**src/rtl/mul25_seq_pkg.sv**
```systemverilog
// mul25_seq_pkg: shared FPAU mantissa widths, iteration count and multiplier FSM states
package mul25_seq_pkg;
  localparam int MANT_W = 25;
  localparam int PROD_W = 50;
  localparam int CNT_W = 5;
  localparam logic [CNT_W-1:0] ITER_LAST = 5'd24;
  typedef enum logic [1:0] {IDLE, CALC, DONE} state_t;
endpackage

```
**src/rtl/mul25_seq_if.sv**
```systemverilog
// mul25_seq_if: operand and result valid/ready handshakes of the mantissa multiplier
interface mul25_seq_if
  import mul25_seq_pkg::*;
#(
  parameter int W = MANT_W
);
  logic in_valid;
  logic in_ready;
  logic [W-1:0] A;
  logic [W-1:0] B;
  logic out_valid;
  logic out_ready;
  logic [2*W-1:0] P;
  logic [W-1:0] S;
  logic norm;
  modport master (
    output in_valid, A, B, out_ready,
    input  in_ready, out_valid, P, S, norm
  );
  modport slave (
    input  in_valid, A, B, out_ready,
    output in_ready, out_valid, P, S, norm
  );
endinterface

```
**src/rtl/mul25_step.sv**
```systemverilog
// mul25_step: one radix-2 shift-add iteration on the {acc, mplr} pair
module mul25_step
  import mul25_seq_pkg::*;
(
  input  logic [MANT_W:0]   acc,
  input  logic [MANT_W-1:0] mplr,
  input  logic [MANT_W-1:0] mcand,
  output logic [MANT_W:0]   acc_nxt,
  output logic [MANT_W-1:0] mplr_nxt
);
  logic [MANT_W:0] w_sum;
  // acc stays below 2^25 before the add, so the 26-bit sum cannot overflow
  assign w_sum = acc + (mplr[0] ? {1'b0, mcand} : '0);
  assign acc_nxt = {1'b0, w_sum[MANT_W:1]};
  assign mplr_nxt = {w_sum[0], mplr[MANT_W-1:1]};
endmodule

```
**src/rtl/mul25_seq.sv**
```systemverilog
// mul25_seq: iterative 25x25 unsigned mantissa multiplier with normalised significand output
module mul25_seq
  import mul25_seq_pkg::*;
(
  input  logic       clk,
  input  logic       rst_n,
  mul25_seq_if.slave bus
);
  state_t r_state, w_state_nxt;
  logic [MANT_W:0] r_acc, w_acc_nxt;
  logic [MANT_W-1:0] r_mplr, r_mcand, w_mplr_nxt;
  logic [CNT_W-1:0] r_cnt;
  logic [PROD_W-1:0] r_p;
  logic w_accept, w_last, w_norm;
  assign bus.in_ready = rst_n && r_state == IDLE;
  assign w_accept = bus.in_valid && bus.in_ready;
  assign w_last = r_state == CALC && r_cnt == ITER_LAST;
  mul25_step u_step (
    .acc(r_acc),
    .mplr(r_mplr),
    .mcand(r_mcand),
    .acc_nxt(w_acc_nxt),
    .mplr_nxt(w_mplr_nxt)
  );
  always_comb begin
    w_state_nxt = r_state;
    w_state_nxt = w_accept ? CALC :
                  w_last ? DONE :
                  (r_state == DONE && bus.out_ready) ? IDLE : r_state;
  end
  always_ff @(posedge clk) begin
    if (!rst_n) r_state <= IDLE;
    else r_state <= w_state_nxt;
  end
  always_ff @(posedge clk) begin
    if (!rst_n) begin
      r_acc <= '0;
      r_mplr <= '0;
      r_mcand <= '0;
      r_cnt <= '0;
      r_p <= '0;
    end else if (w_accept) begin
      r_acc <= '0;
      r_mplr <= bus.B;
      r_mcand <= bus.A;
      r_cnt <= '0;
    end else if (r_state == CALC) begin
      r_acc <= w_acc_nxt;
      r_mplr <= w_mplr_nxt;
      r_cnt <= r_cnt + CNT_W'(1);
      // top bit of the shifted acc is always zero, so the truncation drops nothing
      if (w_last) r_p <= PROD_W'({w_acc_nxt, w_mplr_nxt});
    end
  end
  assign w_norm = r_p[PROD_W-1];
  assign bus.out_valid = r_state == DONE;
  assign bus.P = r_p;
  assign bus.norm = w_norm;
  assign bus.S = w_norm ? r_p[PROD_W-1:MANT_W] : r_p[PROD_W-2:MANT_W-1];
endmodule

```
**src/flat_wrapper.sv**
```systemverilog
// flat-port wrapper written by rule: the top's interface ports become plain ports
module mul25_seq_flat import mul25_seq_pkg::*;
  (clk, rst_n, bus_in_valid, bus_A, bus_B, bus_out_ready, bus_in_ready, bus_out_valid, bus_P, bus_S, bus_norm);
  mul25_seq_if bus_i ();
  input  logic clk;
  input  logic rst_n;
  input wire logic [$bits(bus_i.in_valid)-1:0] bus_in_valid;
  input wire logic [$bits(bus_i.A)-1:0] bus_A;
  input wire logic [$bits(bus_i.B)-1:0] bus_B;
  input wire logic [$bits(bus_i.out_ready)-1:0] bus_out_ready;
  output wire logic [$bits(bus_i.in_ready)-1:0] bus_in_ready;
  output wire logic [$bits(bus_i.out_valid)-1:0] bus_out_valid;
  output wire logic [$bits(bus_i.P)-1:0] bus_P;
  output wire logic [$bits(bus_i.S)-1:0] bus_S;
  output wire logic [$bits(bus_i.norm)-1:0] bus_norm;
  assign bus_i.in_valid = bus_in_valid;
  assign bus_i.A = bus_A;
  assign bus_i.B = bus_B;
  assign bus_i.out_ready = bus_out_ready;
  assign bus_in_ready = bus_i.in_ready;
  assign bus_out_valid = bus_i.out_valid;
  assign bus_P = bus_i.P;
  assign bus_S = bus_i.S;
  assign bus_norm = bus_i.norm;
  mul25_seq u_core (.clk(clk), .rst_n(rst_n), .bus(bus_i));
endmodule
```
**config.mk**
```make
export PLATFORM = ihp-sg13g2
export DESIGN_NAME = mul25_seq_flat
export DESIGN_NICKNAME = d
export VERILOG_FILES = /design/src/rtl/mul25_seq_pkg.sv /design/src/rtl/mul25_seq_if.sv /design/src/rtl/mul25_step.sv /design/src/rtl/mul25_seq.sv /design/src/flat_wrapper.sv
export SDC_FILE = /design/constraint.sdc
export NUM_CORES = 1
export LEC_CHECK = 0
export ABC_AREA = 0
export ABC_CLOCK_PERIOD_IN_PS = 3000
export BUFFER_PORTS_ARGS = -buffer_cell sg13g2_buf_2
export CAP_MARGIN = 20
export CORE_AREA = 20 20 185 188
export CTS_BUF_LIST = sg13g2_buf_8
export CTS_CLUSTER_SIZE = 5
export DETAILED_ROUTE_END_ITERATION = 16
export DIE_AREA = 0 0 205 208
export PLACE_DENSITY = 0.89
export SYNTH_ARGS = -nofsm -noshare
export SYNTH_HDL_FRONTEND = slang
export SYNTH_HIERARCHICAL = 1
export SYNTH_SLANG_ARGS = --single-unit
export TNS_END_PERCENT = 50
```
**constraint.sdc**
```tcl
create_clock -name clk -period 3 [get_ports clk]
set_clock_uncertainty 0.15 [all_clocks]
set_input_delay 0.45 -clock clk [delete_from_list [all_inputs] [get_ports clk]]
set_output_delay 0.45 -clock clk [all_outputs]
set_load 0.05 [all_outputs]
```
# == Yosys cells after proc, flatten, opt, wreduce, memory -nomap -nowiden ==
# Index checks and enable logic that the tools add are counted.
# classes
add_sub_neg,2
muxes,7
n_reduce_logical,10
n_bitwise,2
n_eq_ne,3
# ops
op,count
$mux W25,4
$add A25 B26 Y26,1
$add A5 B1 Y5 const B,1
$eq A5 B5 Y1 const B,1
$logic_and A1 B1 Y1,4
$mux W2,2
$reduce_bool A2 Y1,2
$reduce_and A3 Y1,1
$reduce_bool A3 Y1,1
$eq A2 B1 Y1 const B,1
$eq A2 B2 Y1 const B,1
$logic_not A2 Y1,1
$not A1 Y1,2
$reduce_or A2 Y1,1
$mux W1,1
# word_totals
elab_cells,31
input_bits,54
register_bits,132
out_inout_bits,78

# == Longest topological paths before layout ==
# Gate-level depths: netlist (run 1).
# depth
ltp_word,5
mapped_depth,15
mapped_depth_nobuf,12

# == By module ==
# The synthesis (run 1) kept the hierarchy.
# by_module_without_submodules
module,area_each_um2,instances,cells_per_inst
mul25_seq,11588.6,1,626
mul25_step,4408.3,1,447

# == Worst setup path before layout (run 1) ==
# No wires, ideal clock.
# synth_path
path_kind,reg-to-reg
startpoint,register u_core.r_mplr[0]
endpoint,"register u_core.r_p[40], in the netlist u_core/bus.P[40]"
stages_incl_launch_ff,15
required_ns,2.723
slack_ns,0.925
period_less_slack_ns,2.075
t_arrival_ns,1.798
n_path_buf,2
path_cell_list,dfrbpq_1 > inv_4 > nor4_1 > a22oi_1 > buf_8 > or4_2 > a221oi_1 > buf_4 > nor2_2 > a221oi_1 > and4_1 > nor3_1 > xnor2_1 > nand2_1 > o21ai_1
# synth_via
elab_chain_len,2
# synth_rtl
element,line_no,rtl
from (decl),mul25_seq.sv:11,"logic [MANT_W-1:0] r_mplr, r_mcand, w_mplr_nxt;"
from (signal assigned),mul25_seq.sv:44,r_mplr <= bus.B;
from (signal assigned),mul25_seq.sv:49,r_mplr <= w_mplr_nxt;
$mux W25,mul25_step.sv:13,"assign w_sum = acc + (mplr[0] ? {1'b0, mcand} : '0);"
$add A25 B26 Y26,mul25_step.sv:13,
named net u_core.w_acc_nxt[15],mul25_seq.sv:10,"logic [MANT_W:0] r_acc, w_acc_nxt;"
to (signal assigned),mul25_seq.sv:52,"if (w_last) r_p <= PROD_W'({w_acc_nxt, w_mplr_nxt});"
to (decl),mul25_seq.sv:13,logic [PROD_W-1:0] r_p;
# The timed path passes the listed nets, and every way through them passes these cells.
# A chain may end at the register's enable or synchronous reset.

# == Worst setup path after layout (run 1) ==
# layout_path
startpoint,register u_core.r_mplr[0]
endpoint,"register u_core.r_p[47], in the netlist u_core/bus.P[47]"
# Same word-level chain as after synthesis.

==> results.yml, run 1 <==
synthesis:
  synthTopCellsByArea: "dfrbpq_1 (41%), nand2_1 (8.0%), o21ai_1 (7.0%), a21oi_1 (5.8%), mux2_1 (5.7%)"
  synth_top_area_share_pct: 40.7
  synth_area_mm2: 0.0160
  ys_ff_latch: 133
  avgSynthCellArea_um2: 14.9
  yosysWarnings: 5
  syn_inst: 1073
  synth_area_leader_cell: "dfrbpq_1"
  ys_types: 42
  yosys_most_used_dff: "dfrbpq_1"
  synth.yosys.seq_area_share_pct: 40.7
worst_setup_path:
  crit_type: "reg -> reg"
  crit_fanout: 8
  worstPathArrival_ns: 2.65
  critPathCaptureType: "flop"
  reg2regPathDepth: 13
  start_kind: "flop"
  cp.required_ns: 3.03
cts:
  post-cts-setup-buffers: 0
  clock-sinks: 133
  htreeDepth: 5
  ctsHoldBuffers: 0
  cts_tree: "done"
  clk-insertion-delay-late_ns: 0.31
  clk_path_buf_depth: 3
  cts_buffers: 49
  ctsResizeCount: 0
  path_clk_slew_ns: 0.03
  root_buffer: "buf_8"
drt:
  wl_metal3_um: 13300
  route.detailed.drc: 0
  wl_metal4_um: 1600
  drtIter0Drc: 531
  avgRoutedWirePerCell_um: 23.2
  top_layer: "Metal4"
  firstDrtPassIters: 4
  postRouteAntennaNets: 0
  wl_metal2_um: 16900
  via_count: 8192
  via_per_inst: 5.99
  routed_wl_um: 31700
placement:
  routabilityCongestion: 0.540
  place.port_buffers: 131
  dp_slack_ns: 0.447
  place_inst: 1314
  hpwl_um: 24600
  dpl_cell_area_mm2: 0.0173
pwr:
  finalPower_mw: 4.56
  static-leakage-power_nw: 626
  max-vdd-ir-drop_mv: 6.85
  power_density_mw_per_mm2: 247
global_routing:
  grt_max_degree: 17
  grt_pass1_vias: 8023
  grt_remaining_overflow: 0
  gr-usage-all-layers_pct: 9.86
  antenna_found_initial: 0
  grt_pass1_wl_um: 50200
status:
  violations: "fanout limit"
  outcome: "finished with violations"
cells_and_area:
  fin_area_mm2: 0.0185
  most-common-layout-cells: "nand2_1 (176), dfrbpq_1 (133), tiehi (133), buf_2 (131), o21ai_1 (123)"
  final_common_cell: "nand2_1"
  area_growth_pct: 15.5
  antenna_cells: 0
  n_fill_cell: 1288
  post-route-util_pct: 69.0
  drive_above_1_share_pct: 14.4
  finalNonFillerCells: 1368
  final_nets: 1419
sta:
  setup-tns-final_ns: 0
  fin_crit_ns: 2.63
  min_period_over_period_pct: 87.6
  fmax_ghz: 0.381
  setup_ws_ns: 0.373
  hold_slack_ns: 0.132
  grt_setup_unrepaired: "no"
  drv_fanout: 1
  tightest_slew_ns: 0.514
  drv_slew: 0
  maxSlewHeadroom_pct: 79.5
  setup_viol: 0
  finalHoldViolCount: 0
floorplanning:
  ios: 132
  core_area_mm2: 0.0268
  taps: 0
  fp.dieArea_mm2: 0.0426
  die_h_um: 208
  die_w_um: 205
  initial_utilization_pct: 59.8
  rows: 43
min_path:
  min_path_type: "reg -> reg"
  whs_path_depth: 2
job:
  max_cap_viol_count: 0
[synth_stat cells, drive strengths merged (18+ instances only)]
| cell type | instances |
|---|---|
| o21ai | 123 |
| nor2 | 54 |
| a22oi | 18 |
| buf | 124 |
| mux2 | 50 |
| xnor2 | 38 |
| inv | 30 |
| nand3 | 68 |
| a21oi | 104 |
| nand2 | 176 |
| dfrbpq | 133 |
| and2 | 43 |
[critical path, cell delays in order (launching register included)]
cell	delay (ns)
dfrbpq_1	0.26
buf_1	0.20
buf_1	0.16
o21ai_1	0.07
a221oi_1	0.23
nor2_1	0.07
a221oi_1	0.30
o21ai_1	0.29
o21ai_1	0.24
a21oi_1	0.14
nor3_2	0.12
xnor2_1	0.11
nand2_1	0.07
o21ai_1	0.08
[layer usage]
metal   vias up  global-route usage, %
Metal5        -                      0
Metal2     3702                   25.9
Metal1     4189                      -
Metal4        0                  0.106
Metal3      301                   14.8
[logic make-up (layout without fill, tap and decap cells)]
group / count (synthesis) / count (layout) / share of synthesized area [%]
xor+xnor: 47 / 47 / 4.26
buf+inv: 154 / 317 / 11.1
mux: 50 / 50 / 5.67
other cells: 2 / 134 / 0.0907
flops: 133 / 133 / 40.7
compound gates: 268 / 268 / 16.1
simple gates: 419 / 419 / 22.0
[power breakdown]
group	internal, mW	switching [mW]
registers	2.46	0.0344
clock network	1.20	0.594
logic	0.0960	0.169
[path summary, 6_finish.rpt]
path / start / endpoint / slack, ns
max reg2reg: u_core/r_mplr[0] / u_core/bus.P[47] / 0.37
min: u_core/bus.P[11] / u_core/bus.P[11] / 0.13
min reg2reg: u_core/bus.P[11] / u_core/bus.P[11] / 0.13
max: u_core/r_mplr[0] / u_core/bus.P[47] / 0.37
[registers in the layout, indices dropped and copies added, names as in the netlist]
| register | cells |
|---|---|
| u_core/bus.P | 50 |
| u_core/r_acc | 26 |
| u_core/r_mcand | 25 |
| u_core/r_mplr | 25 |
| u_core/r_cnt | 5 |
| u_core/r_state | 2 |
[cell type report]
type / instances / area (µm²) / share of cell area, %
clock buffers: 49 / 1160 / 6.26
clock inverters: 5 / 27.2 / 0.147
inverters: 30 / 180 / 0.972
multi-input cells: 784 / 7700 / 41.7
flip-flops and latches: 133 / 6520 / 35.3
tie cells: 134 / 973 / 5.26
repair buffers: 233 / 1930 / 10.4
Note: power is estimated with default switching activity, not from simulation.
==> inputs of run 2 (changes only) <==
--- a/constraint.sdc
+++ b/constraint.sdc
@@ -4,2 +4,2 @@
 set_output_delay 0.45 -clock clk [all_outputs]
-set_load 0.05 [all_outputs]
+set_load 0.01 [all_outputs]
==> run 2 against run 1 <==
Cell area is essentially flat. Largest power group unchanged. Sequential share of layout area is essentially flat. Critical path depth is the same. Critical path type unchanged. Via count shrank 1.1%. The flow still finishes with violations (fanout limit). Combinational power is essentially flat. Die area is the same. First-iteration DRC count grew 4.5%.
==> results.yml, run 2 (same netlist as run 1, synthesis figures left out) <==
drt:
  route.detailed.drc: 0
  via_count: 8105
  via_per_inst: 5.92
  avgRoutedWirePerCell_um: 23.1
  drtIter0Drc: 555
  postRouteAntennaNets: 0
  firstDrtPassIters: 5
  routed_wl_um: 31600
placement:
  routabilityCongestion: 0.540
  place.port_buffers: 131
  hpwl_um: 24600
  dp_slack_ns: 0.442
worst_setup_path:
  rrSetupSlack_ns: 0.38
  start_kind: "flop"
  critPathCaptureType: "flop"
  timing.rr.start: "u_core/r_mplr[0]"
  crit_type: "reg -> reg"
  crit_slowest_cell: "o21ai_1"
  crit_top_cell: "o21ai_1"
  crit_chain: "buf_1 -> buf_1 -> o21ai_1 -> a221oi_1 -> nor2_1 -> a221oi_1 -> o21ai_1 -> o21ai_1 -> a21oi_1 -> nor3_2 -> xnor2_1 -> nand2_1 -> o21ai_1"
  cp.required_ns: 3.03
  worstPathArrival_ns: 2.64
  cpPeakStageDelay_ns: 0.29
  startpoint: "u_core/r_mplr[0]"
  crit_fanout: 8
floorplanning:
  taps: 0
  ios: 132
  die_w_um: 205
  fp.dieArea_mm2: 0.0426
  core_area_mm2: 0.0268
  initial_utilization_pct: 59.8
  rows: 43
  die_h_um: 208
sta:
  drv_slew: 0
  grt_setup_unrepaired: "no"
  fmax_ghz: 0.382
  tightest_slew_ns: 0.555
  setup-tns-final_ns: 0
  setup_viol: 0
  fin_crit_ns: 2.62
  finalHoldViolCount: 0
  min_period_over_period_pct: 87.2
  drv_fanout: 1
  setup_ws_ns: 0.385
  maxSlewHeadroom_pct: 77.8
cts:
  root_buffer: "buf_8"
  cts_buffers: 49
  cts_tree: "done"
  clk-insertion-delay-late_ns: 0.31
  ctsHoldBuffers: 0
  clock-sinks: 133
  htreeDepth: 5
  ctsResizeCount: 0
  post-cts-setup-buffers: 0
  clk_path_buf_depth: 3
  path_clk_slew_ns: 0.03
cells_and_area:
  final_nets: 1419
  area_growth_pct: 15.5
  antenna_cells: 0
  final_common_cell: "nand2_1"
  regArea_mm2: 0.00652
  multi_input_area_mm2: 0.00770
  most-common-layout-cells: "nand2_1 (176), dfrbpq_1 (133), tiehi (133), buf_2 (132), o21ai_1 (123)"
  drive_above_1_share_pct: 14.5
  n_fill_cell: 1317
  largest_reg_flops: 50
global_routing:
  antenna_found_initial: 0
  grt_pass1_vias: 7863
  grt_pass1_wl_um: 49500
  grt_remaining_overflow: 0
  grt_max_degree: 17
  gr-usage-all-layers_pct: 9.81
job:
  max_cap_viol_count: 0
pwr:
  max-vdd-ir-drop_mv: 4.12
  static-leakage-power_nw: 615
  power_density_mw_per_mm2: 246
status:
  outcome: "finished with violations"
  violations: "fanout limit"
min_path:
  min-delay-start: "u_core/bus.P[9]"
  min_path_type: "reg -> reg"
==> run 2: worst paths after layout <==
check | endpoint | depth (start not counted)
max reg2reg | u_core/bus.P[47] | 13
min reg2reg | u_core/bus.P[9] | 2
min | u_core/bus.P[9] | 2
max | u_core/bus.P[47] | 13
==> run 2: stage by stage <==
stage / hold WS, ns / std cells / utilization (%) / power [mW] / instance area (µm²)
floorplan: 0.117 / 1205 / - / 2.72 / 17000
global placement: 0.128 / 1314 / 64.6 / 2.77 / 17300
detailed placement: 0.132 / 1314 / 64.6 / 2.77 / 17300
CTS: 0.138 / 1368 / 69.0 / 4.56 / 18500
global route: 0.149 / 1368 / 69.0 / 4.69 / 18500
finish: 0.133 / 1368 / 69.0 / 4.54 / 18500
==> run 2: cell type report <==
cell class,count,area share (%)
Clock inverter,5,0.147
Sequential cell,133,35.3
Inverter,30,0.972
Clock buffer,49,6.25
Timing Repair Buffer,233,10.4
Multi-Input combinational cell,784,41.7
Tie cell,134,5.26
==> run 2: critical path, delay by kind of cell, from the launching register on <==
family / cells / cell delay [ns]
xor+xnor: 1 / 0.12
simple gates: 3 / 0.26
compound gates: 7 / 1.31
buf+inv: 2 / 0.37
flops: 1 / 0.26
==> run 2: routing by layer <==
metal   routed length (µm)  global-route usage [%]
Metal2               17200                    26.0
Metal5                  22                       0
Metal3               13000                    14.5
Metal4                1330                   0.169
==> run 2: where the power goes <==
| group | internal (mW) | switching [mW] |
|---|---|---|
| registers | 2.46 | 0.0338 |
| logic | 0.0967 | 0.169 |
| clock network | 1.20 | 0.581 |
==> inputs of run 3 (changes only) <==
Settings changed: ABC_AREA 0 to 1, CORE_AREA 20 20 185 188 to 20 20 177 180, DIE_AREA 0 0 205 208 to 0 0 197 200, SETUP_SLACK_MARGIN set to 0.5.
==> run 3 against run 2 <==
The run still ends with fanout limit unresolved. Wire length is 12% lower. Worst setup slack gained 0.090 ns. Power is 2.0% lower. Utilization increased by 3.5 points. Via count decreased by 11%. Final cell count rose by 2.1%. Critical path depth increased by 11. Largest power group unchanged. Largest cell class is now flip-flops and latches.
==> results.yml, run 3 <==
placement:
  hpwl_um: 21600
  place.port_buffers: 131
  dp_slack_ns: 0.430
  dpl_cell_area_mm2: 0.0162
  place_inst: 1329
  routabilityCongestion: 0.534
pwr:
  max-vdd-ir-drop_mv: 2.91
  static-leakage-power_nw: 518
  power_density_mw_per_mm2: 253
floorplanning:
  core_area_mm2: 0.0243
  fp.dieArea_mm2: 0.0394
  die_w_um: 197
  die_h_um: 200
  initial_utilization_pct: 59.0
  ios: 132
  taps: 0
  rows: 41
cts:
  clk_path_buf_depth: 3
  cts_buffers: 49
  htreeDepth: 5
  root_buffer: "buf_8"
  clock-sinks: 133
  cts_tree: "done"
  path_clk_slew_ns: 0.02
  clk-insertion-delay-late_ns: 0.31
worst_setup_path:
  worstPathArrival_ns: 2.56
  crit_slowest_cell: "dfrbpq_1"
  cpLargestDelayFamily: "simple AND/OR/NAND/NOR gates"
  worst-path-stages: 24
  critPathCaptureType: "flop"
  start_kind: "flop"
  cpPeakStageDelay_ns: 0.20
  crit_chain: "nand3_1 -> o21ai_1 -> nand2_2 -> nand3_1 -> nand3_1 -> nand2_2 -> nand2_2 -> nand2_2 -> nand3_1 -> nand2_2 -> nand2_2 -> nand2_2 -> nand2_2 -> nand3_1 -> nand2_2 -> o21ai_1 -> nand3_1 -> nand2b_2 -> o21ai_1 -> xnor2_1 -> inv_1 -> o21ai_1 -> nand2_1 -> inv_1"
  crit_top_cell: "nand2_2"
  crit_fanout: 3
  reg2regPathDepth: 24
  crit_type: "reg -> reg"
  cp.required_ns: 3.03
  critPathBufInv: 2
status:
  violations: "fanout limit"
  outcome: "finished with violations"
sta:
  setup-tns-final_ns: 0
  maxSlewHeadroom_pct: 85.1
  drv_fanout: 1
  hold_slack_ns: 0.138
  finalHoldViolCount: 0
  setup_ws_ns: 0.475
  min_period_over_period_pct: 84.2
  fmax_ghz: 0.396
  drv_slew: 0
  tightest_slew_ns: 0.374
  grt_setup_unrepaired: "yes"
  fin_crit_ns: 2.52
  setup_viol: 0
synthesis:
  synth.yosys.seq_area_share_pct: 45.5
  ys_ff_latch: 133
  synthTopCellsByArea: "dfrbpq_1 (46%), nor2_1 (9.1%), nand2_1 (6.6%), inv_1 (5.9%), nand3_1 (5.9%)"
  ys_types: 27
  avgSynthCellArea_um2: 13.3
  yosysWarnings: 5
  syn_inst: 1074
  synth.most_common_cell: "nor2_1"
  synth_area_leader_cell: "dfrbpq_1"
  synth_area_mm2: 0.0143
  yosys_most_used_dff: "dfrbpq_1"
  synth_top_area_share_pct: 45.5
  synth_commonest_cells: "nor2_1 (180), inv_1 (156), dfrbpq_1 (133)"
job:
  max_cap_viol_count: 0
cells_and_area:
  finalNonFillerCells: 1397
  fin_area_mm2: 0.0176
  final_nets: 1448
  area_growth_pct: 22.8
  most-common-layout-cells: "nor2_1 (180), inv_1 (159), tiehi (133), buf_2 (132), dfrbpq_1 (132)"
  drive_above_1_share_pct: 15.5
  largest_reg_flops: 50
  antenna_cells: 0
  final_common_cell: "nor2_1"
min_path:
  whs_path_depth: 2
  min_path_type: "reg -> reg"
global_routing:
  grt_pass1_wl_um: 43800
  grt_remaining_overflow: 0
  grt_pass1_vias: 7121
  antenna_found_initial: 0
  grt_max_degree: 17
  gr-usage-all-layers_pct: 9.45
drt:
  drtIter0Drc: 297
  via_count: 7212
  routed_wl_um: 27900
  postRouteAntennaNets: 0
  avgRoutedWirePerCell_um: 20.0
  firstDrtPassIters: 4
  route.detailed.drc: 0
  via_per_inst: 5.16
## run 3: cell count changes after synthesis, moves of 22 or more
cell | before | now
nor2b_1 | 11 | 35
mux2_1 | 50 | 23
o21ai_1 | 123 | 69
xnor2_1 | 38 | 16
inv_1 | 25 | 156
and2_1 | 43 | 0
nor2_1 | 51 | 180
buf_1 | 77 | 53
nand3_1 | 68 | 93
nand2_1 | 176 | 131
## run 3: cell type report
type / count / area [µm²]
fillers: 1131 / 6660
clock buffers: 49 / 1160
inverters: 158 / 875
repair buffers: 226 / 1890
clock inverters: 5 / 27.2
multi-input cells: 692 / 6150
tie cells: 134 / 973
flip-flops and latches: 133 / 6520
## run 3: per-stage QoR
stage	total power [mW]	utilization (%)
CTS	4.46	71.9
global route	4.59	72.5
finish	4.45	72.5
detailed placement	2.69	66.9
floorplan	2.63	-
global placement	2.68	66.9
## run 3: cell families after synthesis
kind of cell,after synthesis,share of synthesized area [%]
simple gates,494,27.7
buf+inv,247,11.8
compound gates,153,9.76
flops,133,45.5
mux,23,2.91
xor+xnor,22,2.23
other cells,2,0.101
## run 3: what timing repair did
action,4_1_cts,5_1_grt
resized for setup,3,17
hold buffers,0,0
setup endpoints to repair,9,16
setup buffers,1,13
pin swaps,2,11
## run 3: final timing paths
| path | from | end | slack, ns |
|---|---|---|---|
| worst max-delay path | u_core/r_acc[0] | u_core/r_acc[23] | 0.48 |
| worst min-delay path | u_core/r_mcand[15] | u_core/r_mcand[15] | 0.14 |
| worst max register to register | u_core/r_acc[0] | u_core/r_acc[23] | 0.48 |
| worst min register to register | u_core/r_mcand[15] | u_core/r_mcand[15] | 0.14 |
## run 3: routing by layer
layer / share of wire [%] / global-route usage [%] / wire, µm / vias up
Metal1: - / - / - / 3953
Metal2: 56 / 25.0 / 15600 / 3075
Metal3: 40 / 14.0 / 11200 / 184
Metal4: 3.7 / 0.183 / 1040 / 0
Metal5: 0 / 0 / 0 / -
## run 3: report_power, final
part | switching [mW] | internal [mW] | total [mW]
logic | 0.132 | 0.0695 | 0.201
registers | 0.0185 | 2.46 | 2.48
clock network | 0.576 | 1.20 | 1.77
## run 3: worst reg2reg max path, delay by kind of cell, from the launching register on
kind,cells,stage delay [ns]
AND/OR/NAND/NOR,17,1.32
AO/OA/AOI/OAI,4,0.54
XOR/XNOR,1,0.11
buffers and inverters,2,0.09
flip-flops,1,0.20
